`config.mk`:
```
export PLATFORM = asap7
export DESIGN_NAME = serial2d_seq_ctrl
export DESIGN_NICKNAME = d
export VERILOG_FILES = /design/src/rtl/serial2d_pkg.sv /design/src/rtl/serial2d_step_gen.sv /design/src/rtl/serial2d_seq_ctrl.sv
export SDC_FILE = /design/constraint.sdc
export NUM_CORES = 1
export LEC_CHECK = 0
export ABC_AREA = 1
export BUFFER_PORTS_ARGS = -buffer_cell BUFx4_ASAP7_75t_R
export CAP_MARGIN = 25
export CORE_MARGIN = 1
export CORE_UTILIZATION = 40
export CORNER = BC
export CTS_BUF_LIST = BUFx4_ASAP7_75t_R
export DETAILED_ROUTE_END_ITERATION = 12
export GPL_ROUTABILITY_DRIVEN = 1
export GPL_TIMING_DRIVEN = 0
export PLACE_DENSITY = 0.65
export SKIP_LAST_GASP = 1
export SLEW_MARGIN = 20
export SYNTH_ARGS = -nofsm -noshare
export SYNTH_HDL_FRONTEND = slang
export SYNTH_SLANG_ARGS = --single-unit
```
`constraint.sdc`:
```
# times in ps, capacitances in fF
create_clock -name clk_fast -period 1144 [get_ports clk_fast]
set_clock_uncertainty 15 [all_clocks]
set_input_delay 228.8 -clock clk_fast [delete_from_list [all_inputs] [get_ports clk_fast]]
set_output_delay 228.8 -clock clk_fast [all_outputs]
set_load 2 [all_outputs]
```
`src/rtl/serial2d_pkg.sv`:
```
// Shared types and mode decoding for the 2D bit-serial MAC sequencer.
package serial2d_pkg;

   typedef enum logic [3:0] {
      MODE_8X8  = 4'b0000,
      MODE_A8W4 = 4'b0001,
      MODE_A8W2 = 4'b0011,
      MODE_4X4  = 4'b0111,
      MODE_2X2  = 4'b1111
   } mode_e;

   // m = activation bits, n = weight bits
   typedef struct packed {
      logic [3:0] m;
      logic [3:0] n;
   } mn_t;

   function automatic logic mode_legal(input logic [3:0] mode);
      logic ok;
      case (mode)
         MODE_8X8, MODE_A8W4, MODE_A8W2, MODE_4X4, MODE_2X2: ok = 1'b1;
         default:                                            ok = 1'b0;
      endcase
      return ok;
   endfunction

   function automatic mn_t mode_to_mn(input logic [3:0] mode);
      mn_t r;
      case (mode)
         MODE_4X4:  r = '{m: 4'd4, n: 4'd4};
         MODE_2X2:  r = '{m: 4'd2, n: 4'd2};
         MODE_A8W4: r = '{m: 4'd8, n: 4'd4};
         MODE_A8W2: r = '{m: 4'd8, n: 4'd2};
         default:   r = '{m: 4'd8, n: 4'd8};
      endcase
      return r;
   endfunction

endpackage

```
`src/rtl/serial2d_step_gen.sv`:
```
// Diagonal (i, j) step generator: walks the m x n bit-pair schedule and
// registers the per-step selects and flags so they appear one cycle after
// the load/advance decision.
module serial2d_step_gen
   import serial2d_pkg::*;
(
   input  logic       clk_fast,
   input  logic       rst,
   input  logic       load,
   input  logic       adv,
   input  mn_t        mn_in,
   output logic [2:0] a_sel,
   output logic [2:0] w_sel,
   output logic       shift_ctr,
   output logic       sign_ctr,
   output logic       rst_mult,
   output logic       final_step
);

   logic [3:0] i_q, i_n;
   logic [2:0] j_q, j_n;
   logic [3:0] m_q, m_n, n_q, n_n;
   logic       last_q;
   logic       act_n;
   logic [3:0] nm1, fin_i;
   logic [2:0] hi_n;
   logic       last_n, fin_n, sign_n;

   // Next step: the outputs are registered, so flags are evaluated on the
   // upcoming (i, j) rather than the one currently presented.
   always_comb begin
      m_n   = m_q;
      n_n   = n_q;
      i_n   = '0;
      j_n   = '0;
      act_n = 1'b0;
      if (load) begin
         m_n   = mn_in.m;
         n_n   = mn_in.n;
         act_n = 1'b1;
      end else if (adv) begin
         act_n = 1'b1;
         if (last_q) begin
            i_n = i_q + 4'd1;
            // first j of diagonal i+1 is max(0, i+2-m)
            if (({1'b0, i_q} + 5'd2) > {1'b0, m_q})
               j_n = 3'({1'b0, i_q} + 5'd2 - {1'b0, m_q});
            else
               j_n = '0;
         end else begin
            i_n = i_q;
            j_n = j_q + 3'd1;
         end
      end
      nm1    = n_n - 4'd1;
      fin_i  = m_n + n_n - 4'd2;
      hi_n   = (i_n < nm1) ? i_n[2:0] : nm1[2:0];
      sign_n = act_n && ({1'b0, j_n} == nm1);
      last_n = act_n && (j_n == hi_n);
      fin_n  = act_n && (i_n == fin_i) && ({1'b0, j_n} == nm1);
   end

   // Counter and output registers; idle presents zeros with rst_mult high.
   always_ff @(posedge clk_fast or posedge rst) begin
      if (rst) begin
         i_q        <= '0;
         j_q        <= '0;
         m_q        <= '0;
         n_q        <= '0;
         last_q     <= 1'b0;
         a_sel      <= '0;
         w_sel      <= '0;
         shift_ctr  <= 1'b0;
         sign_ctr   <= 1'b0;
         rst_mult   <= 1'b1;
         final_step <= 1'b0;
      end else begin
         i_q        <= i_n;
         j_q        <= j_n;
         m_q        <= m_n;
         n_q        <= n_n;
         last_q     <= last_n;
         a_sel      <= act_n ? 3'(i_n - {1'b0, j_n}) : 3'd0;
         w_sel      <= act_n ? j_n : 3'd0;
         shift_ctr  <= last_n && !fin_n;
         sign_ctr   <= sign_n;
         rst_mult   <= !act_n || fin_n;
         final_step <= fin_n;
      end
   end

endmodule

```
`src/rtl/serial2d_seq_ctrl.sv`:
```
// Sequencer for the 2D bit-serial MAC: valid/ready operand intake,
// IDLE/RUN control and operand latching around the step generator.
module serial2d_seq_ctrl
   import serial2d_pkg::*;
#(
   parameter int MAX_WIDTH = 8
) (
   input  logic                 clk_fast,
   input  logic                 rst,
   input  logic [3:0]           mode,
   input  logic                 in_valid,
   output logic                 in_ready,
   input  logic [MAX_WIDTH-1:0] w_in,
   input  logic [MAX_WIDTH-1:0] a_in,
   output logic [MAX_WIDTH-1:0] w,
   output logic [MAX_WIDTH-1:0] a,
   output logic [2:0]           a_sel,
   output logic [2:0]           w_sel,
   output logic                 shift_ctr,
   output logic                 sign_ctr,
   output logic                 rst_mult,
   output logic                 busy,
   output logic                 done,
   output logic                 mode_err
);

   typedef enum logic {S_IDLE, S_RUN} state_e;

   state_e state_q, state_n;
   logic   final_step;
   logic   accept;
   logic   adv;

   assign mode_err = !mode_legal(mode);
   assign in_ready = ((state_q == S_IDLE) || final_step) && !mode_err;
   assign accept   = in_valid && in_ready;
   assign adv      = (state_q == S_RUN) && !final_step;
   assign busy     = (state_q == S_RUN);
   assign done     = final_step;

   serial2d_step_gen u_step_gen (
      .clk_fast   (clk_fast),
      .rst        (rst),
      .load       (accept),
      .adv        (adv),
      .mn_in      (mode_to_mn(mode)),
      .a_sel      (a_sel),
      .w_sel      (w_sel),
      .shift_ctr  (shift_ctr),
      .sign_ctr   (sign_ctr),
      .rst_mult   (rst_mult),
      .final_step (final_step)
   );

   // Next-state: an accept on the final step chains straight into a new run.
   always_comb begin
      state_n = state_q;
      case (state_q)
         S_IDLE: if (accept) state_n = S_RUN;
         S_RUN:  if (final_step && !accept) state_n = S_IDLE;
         default: state_n = S_IDLE;
      endcase
   end

   // State register.
   always_ff @(posedge clk_fast or posedge rst) begin
      if (rst) state_q <= S_IDLE;
      else     state_q <= state_n;
   end

   // Operand latch on accept; held otherwise.
   always_ff @(posedge clk_fast or posedge rst) begin
      if (rst) begin
         w <= '0;
         a <= '0;
      end else if (accept) begin
         w <= w_in;
         a <= a_in;
      end
   end

endmodule

```
==> results.sh, run 1 <==
export IMPL_critPathMaxFanout=10
export IMPL_combPwrFrac_pct=73.1
export IMPL_ios=52
export IMPL_setup_viol=0
export IMPL_syn_mean_instance_area_sq_um=0.125
export IMPL_ir_drop_mv=3.12
export IMPL_seqCellArea_sq_um=15.2
export IMPL_fill_cells=570
export IMPL_die_y_um=12.5
export IMPL_n_antenna_cell=0
export IMPL_min_period_ps=631
export IMPL_clock_sink_count=40
export IMPL_cts_resized=0
export IMPL_wl_per_cell_um=1.49
export IMPL_netSwitchingPower_mw=0.215
export IMPL_wl_um=793
export IMPL_drc=0
export IMPL_grt_pass1_wl_um=1340
export IMPL_critPathBufInv=5
export IMPL_async_flop_share_pct=100
export IMPL_crit_type="input pin to primary output"
export IMPL_fin_crit_sh_pct=55.2
export IMPL_ys_ff_latch=40
export IMPL_clk_pin_slew_ps=19
export IMPL_die_w_um=12.5
export IMPL_crit_path_end_kind="primary output"
export IMPL_cts_hold_buf=0
export IMPL_cts_buffer_depth=2
export IMPL_synth_area_sq_um=44.4
export IMPL_cp_slowest_stage_delay_ps=27
export IMPL_drt_iter0_drc=55
export IMPL_grt_overflow=0
export IMPL_slew_headroom_pct=79.4
export IMPL_sequentialPowerShare_pct=20.0
export IMPL_multi_input_area_sq_um=24.8
export IMPL_power_leakage_nw=30.0
export IMPL_hp_class="flip-flop to flip-flop"
export IMPL_post_dp_hpwl_um=660
export IMPL_slowest_stage="BUFx3"
export IMPL_rr_startpoint="u_step_gen.final_step"
export IMPL_finalSetupTns_ps=0
export IMPL_cts_setup_buffers=0
export IMPL_crit_path_start_kind="input pin"
export IMPL_grt_max_degree=18
export IMPL_drv_cap=0
export IMPL_viasPerCell=5.82
export IMPL_required_ps=900
export IMPL_cts_tree="built"
export IMPL_rr_endpoint="u_step_gen.shift_ctr"
export IMPL_gp_congestion=0.534
export IMPL_switching_share_pct=48.3
export IMPL_ys_types=29
export IMPL_first_global_vias=2905
export IMPL_syn_to_final_growth_pct=22.9
export IMPL_status="complete, no violations"
export IMPL_powerDensity_nw_per_um2=8130
export IMPL_path_delay_family="buffers and inverters"
export IMPL_rsz0062_at_grt="no"
export IMPL_yosys_warnings=1
export IMPL_max_freq_mhz=1580
export IMPL_dieArea_sq_um=157
export IMPL_synthCells=356
export IMPL_r2r_setup_slack_ps=764
export IMPL_final_nets=481
export IMPL_numCtsBuffers=5
export IMPL_htree_levels=2
export IMPL_min_path_cells=2
export IMPL_cp_arrival_ps=387
export IMPL_cpMostUsedCell="BUFx4"
export IMPL_start_util_pct=41.3
export IMPL_r2r_cells=17
export IMPL_intPower_mw=0.229
export IMPL_dr_pass1_iters=4
export IMPL_clock_root_buffer="BUFx4"
export IMPL_synth_flop_cell="DFFASRHQNx1"
export IMPL_path_cells="BUFx4, INVx4, NAND2x2, OAI21x1, NOR2x2, BUFx3, BUFx2, BUFx4"
export IMPL_grt_util_all_layers_pct=6.39
export IMPL_p_clk_share_pct=6.9
export IMPL_holdPathEnd="u_step_gen.n_q[3]"
export IMPL_report_final_hold_viol_count=0
export IMPL_min_from="u_step_gen.n_q[3]"
export IMPL_drive_gt1_share_pct=26.2
export IMPL_vias=3093
export IMPL_synth_seq_area_share_pct=34.1
export IMPL_drv_slew=0
export IMPL_clk_latency_ps=43
export IMPL_rows=38
export IMPL_numPortBuffers=50
export IMPL_holdWs_ps=32.5
export IMPL_core_sq_um=107
export IMPL_ant_nets=0
export IMPL_worst_pin_slew_ps=65.8
[power groups by stage]
stage	clock, mW	combinational (mW)	sequential [mW]
after floorplan	0	0.277	0.0894
after global placement	0	0.324	0.0904
after detailed placement	0	0.327	0.0905
after CTS	0.0314	0.328	0.0890
after global routing	0.0328	0.341	0.0899
final	0.0306	0.325	0.0888
[synth_stat cells (all sizes together) (2+ instances only)]
library cell   n  area [sq um]
AND2          12          1.11
AND3          21          1.84
AO21          20          1.75
AOI21         24          2.80
BUF           13          1.05
DFFASRHQN     40          15.2
FA             4         0.816
INV           76          3.41
NAND2         47          4.46
NAND3         11          1.76
NOR2          37          3.65
NOR3           2         0.321
OAI21         28          3.27
XNOR2          4         0.642
XOR2          12          1.94
[worst reg2reg max path: stages, from the launching register on]
cell and delay (ps):
DFFASRHQNx1 41, INVx1 12, NOR2x2 19, NOR2x2 30, NAND2x2 32, NOR2x2 16, NOR2x2 21, XOR2x2 35
FAx1 21, AO21x1 22, NAND2x1 9, XOR2x2 28, OAI21x1 10, NAND2x1 10, NOR2x1 10, NAND2x1 15
OAI21x1 14, NOR2x2 8
[kinds of logic after synthesis]
| group | share of synthesized area [%] |
|---|---|
| compound gates | 17.8 |
| xor+xnor | 5.81 |
| fa+ha+maj | 2.13 |
| buf+inv | 10.0 |
| flops | 34.1 |
| other cells | 0.0984 |
| simple gates | 30.0 |
[metrics by stage]
stage / std cells / utilization (%) / instance area [sq um] / power, mW / worst slack, ps
6_report: 531 / 50.8 / 54.6 / 0.444 / 513
5_1_grt: 531 / 50.8 / 54.6 / 0.464 / 506
4_1_cts: 531 / 50.8 / 54.6 / 0.448 / 515
3_5_place_dp: 523 / 50.1 / 53.9 / 0.418 / 515
3_3_place_gp: 521 / 49.7 / 53.5 / 0.414 / 515
2_1_floorplan: 395 / - / 46.1 / 0.366 / 565
[state kept, by name, summed over array words and instances (netlist names)]
register / cells
u_step_gen.shift_ctr: 1
u_step_gen.a_sel: 3
u_step_gen.n_q: 4
w: 8
u_step_gen.i_q: 4
busy: 1
u_step_gen.j_q: 1
a: 8
u_step_gen.sign_ctr: 1
u_step_gen.w_sel: 2
u_step_gen.final_step: 1
u_step_gen.last_q: 1
u_step_gen.rst_mult: 1
u_step_gen.m_q: 4
[layer usage]
| metal | vias up | wire length [um] | track usage (%) |
|---|---|---|---|
| M1 | 1233 | - | - |
| M2 | 1678 | 315 | 15.0 |
| M3 | 137 | 391 | 12.4 |
| M4 | 45 | 49 | 1.56 |
| M5 | 0 | 37 | 2.33 |
| M6 | 0 | 0 | 0 |
| M7 | - | 0 | 0 |
[how the worst max path moves through the flow]
stage / from / to / slack (ps) / cells past startpoint
final: mode[2] / in_ready / 513 / 8
after floorplan: mode[1] / in_ready / 565 / 5
after global routing: mode[2] / in_ready / 506 / 8
after CTS: mode[2] / in_ready / 515 / 8
after detailed placement: mode[2] / in_ready / 515 / 8
after global placement: mode[2] / in_ready / 515 / 8
[area by class of cell]
class	count	share of cell area, %
timing repair buffer	52	10.1
buffer	13	1.92
sequential	40	27.8
multi-input combinational	226	45.3
tap	76	4.06
inverter	76	6.24
clock buffer	5	0.934
tie	40	3.20
clock inverter	3	0.400
[placed cells by master, fill, tap and decap left out]
cell	synthesis	final
AND2x2	11	11
AND2x4	1	1
AND3x1	21	21
AO21x1	20	20
AOI21x1	24	24
BUFx10	0	1
BUFx12	0	1
BUFx2	10	10
BUFx3	2	2
BUFx4	0	55
BUFx6f	1	1
DFFASRHQNx1	40	40
FAx1	4	4
INVx1	73	73
INVx2	1	2
INVx3	1	2
INVx4	1	2
MAJx2	1	1
NAND2x1	41	41
NAND2x2	6	6
NAND3x1	11	11
NOR2x1	30	30
NOR2x2	7	7
NOR3x1	2	2
OA21x2	1	1
OAI21x1	28	28
OR2x2	1	1
OR4x1	1	1
TIEHIx1	1	40
XNOR2x2	4	4
XOR2x1	1	1
XOR2x2	11	11
Note: power is estimated with default switching activity, not from simulation.
==> inputs of run 2 (changes only) <==
--- a/config.mk
+++ b/config.mk
@@ -15,7 +15,7 @@
 export DETAILED_ROUTE_END_ITERATION = 12
 export GPL_ROUTABILITY_DRIVEN = 1
 export GPL_TIMING_DRIVEN = 0
-export PLACE_DENSITY = 0.65
+export PLACE_DENSITY = 0.67
 export SKIP_LAST_GASP = 1
 export SLEW_MARGIN = 20
 export SYNTH_ARGS = -nofsm -noshare
==> constraint.sdc (replaced) <==
# times in ps, capacitances in fF
create_clock -name clk_fast -period 510 [get_ports clk_fast]
set_clock_uncertainty 15 [all_clocks]
set_input_delay 102 -clock clk_fast [delete_from_list [all_inputs] [get_ports clk_fast]]
set_output_delay 102 -clock clk_fast [all_outputs]
set_load 2 [all_outputs]
==> results.sh, run 2 (synthesis results as in run 1) <==
export IMPL_rows=38
export IMPL_cts_hold_buf=0
export IMPL_final_cell_mix="INVx1 (73), BUFx4 (56), NAND2x1 (41)"
export IMPL_gp_congestion=0.546
export IMPL_cp_arrival_ps=428
export IMPL_clk_pin_slew_ps=20
export IMPL_cts_buffer_depth=2
export IMPL_max_freq_mhz=2420
export IMPL_start_util_pct=41.3
export IMPL_required_ps=524
export IMPL_cts_tree="built"
export IMPL_wl_per_cell_um=1.47
export IMPL_finalSetupTns_ps=0
export IMPL_cp_slowest_stage_delay_ps=29
export IMPL_first_global_vias=3030
export IMPL_die_y_um=12.5
export IMPL_post_dp_hpwl_um=662
export IMPL_grt_pass1_wl_um=1350
export IMPL_drt_iter0_drc=26
export IMPL_hp_class="flip-flop to flip-flop"
export IMPL_crit_path_start_kind="input pin"
export IMPL_htree_levels=2
export IMPL_drv_slew=0
export IMPL_worst_pin_slew_ps=58.2
export IMPL_cts_resized=0
export IMPL_critPathBufInv=3
export IMPL_slowest_stage="XOR2x2"
export IMPL_grt_max_degree=18
export IMPL_ir_drop_mv=5.68
export IMPL_power_leakage_nw=30.1
export IMPL_setup_viol=0
export IMPL_status="complete, no violations"
export IMPL_grt_overflow=0
export IMPL_dr_pass1_iters=3
export IMPL_fin_util_pct=50.9
export IMPL_viasPerCell=5.67
export IMPL_final_common_cell="INVx1"
export IMPL_numCtsBuffers=5
export IMPL_ant_nets=0
export IMPL_largestRegisters="a x8, w x8"
export IMPL_min_period_ps=414
export IMPL_drv_cap=0
export IMPL_grt_util_all_layers_pct=6.42
export IMPL_drc=0
export IMPL_powerDensity_nw_per_um2=18200
export IMPL_drive_gt1_share_pct=26.2
export IMPL_cpMostUsedCell="OAI21x1"
export IMPL_core_sq_um=107
export IMPL_vias=3012
export IMPL_clk_latency_ps=43
export IMPL_final_nets=481
export IMPL_path_cells="BUFx4, INVx4, NAND2x2, OAI21x1, NOR2x2, NAND2x2, BUFx3, OAI21x1, XOR2x2, FAx1, AO21x1, NAND2x1, XOR2x2, OAI21x1, NAND2x1, NOR2x1, NAND2x1, OAI21x1, NOR2x2"
export IMPL_report_final_hold_viol_count=0
export IMPL_path_delay_family="simple AND/OR/NAND/NOR gates"
export IMPL_syn_to_final_growth_pct=23.0
export IMPL_clock_sink_count=40
export IMPL_critPathMaxFanout=10
export IMPL_fin_crit_sh_pct=81.1
export IMPL_wl_um=782
export IMPL_dieArea_sq_um=157
export IMPL_slew_headroom_pct=81.8
export IMPL_crit_type="input pin to flip-flop"
export IMPL_cts_setup_buffers=0
export IMPL_die_w_um=12.5
export IMPL_ios=52
export IMPL_numPortBuffers=50
export IMPL_rsz0062_at_grt="no"
export IMPL_n_antenna_cell=0
export IMPL_clock_root_buffer="BUFx4"
export IMPL_crit_path_end_kind="flip-flop"
==> run 2: cell types whose count changed in the layout (fill, tap and decap cells not counted), sizes merged <==
cell | previous run | this run
INV | 79 | 78
BUF | 70 | 71
==> run 2: per-stage QoR <==
| stage | std cells | hold WS, ps | area, sq um | power (mW) | setup WS [ps] |
|---|---|---|---|---|---|
| global route | 531 | 34.7 | 54.7 | 1.04 | 81.2 |
| global placement | 521 | 32.4 | 53.5 | 0.929 | 52.1 |
| CTS | 531 | 33.0 | 54.7 | 1.01 | 95.5 |
| detailed placement | 523 | 32.8 | 53.9 | 0.938 | 51.0 |
| finish | 531 | 32.9 | 54.7 | 0.998 | 96.3 |
| floorplan | 395 | 30.1 | 46.1 | 0.822 | 93.4 |
==> run 2: worst paths after layout <==
path | start | to | slack, ps | depth (start not counted)
setup / recovery | mode[2] | u_step_gen.shift_ctr | 96 | 19
hold / removal | u_step_gen.n_q[3] | u_step_gen.n_q[3] | 33 | 2
setup reg to reg | u_step_gen.final_step | u_step_gen.shift_ctr | 133 | 17
hold reg to reg | u_step_gen.n_q[3] | u_step_gen.n_q[3] | 33 | 2
max in group asynchronous | rst | u_step_gen.rst_mult | 366 | 3
min in group asynchronous | rst | a[4] | 58 | 2
==> run 2: cell type report <==
class                   count  area [sq um]
fillers                   621          52.8
multi-input cells         226          24.8
flip-flops and latches     40          15.2
repair buffers             52          5.57
inverters                  76          3.41
well taps                  76          2.22
tie cells                  40          1.75
plain buffers              13          1.05
clock buffers               6         0.612
clock inverters             2         0.131
==> run 2: routing by layer <==
metal / track usage [%] / wire [um] / share of wire, % / up-vias
M6: 0 / 0 / 0 / 0
M1: - / - / - / 1233
M7: 0 / 0 / 0 / -
M4: 1.29 / 42 / 5.4 / 43
M3: 13.4 / 395 / 51 / 115
M2: 14.0 / 304 / 39 / 1621
M5: 2.53 / 39 / 5.0 / 0
==> run 2: power by group <==
group / switching, mW / leakage, nW / internal (mW) / total, mW
combinational: 0.413 / 25.1 / 0.316 / 0.729
clock: 0.0396 / 0.538 / 0.0298 / 0.0695
sequential: 0.0273 / 4.41 / 0.172 / 0.199
==> run 2: worst min-delay path, stage by stage, from the launching register on <==
cell and delay, ps:
DFFASRHQNx1 40, AO21x1 12, NAND2x1 10
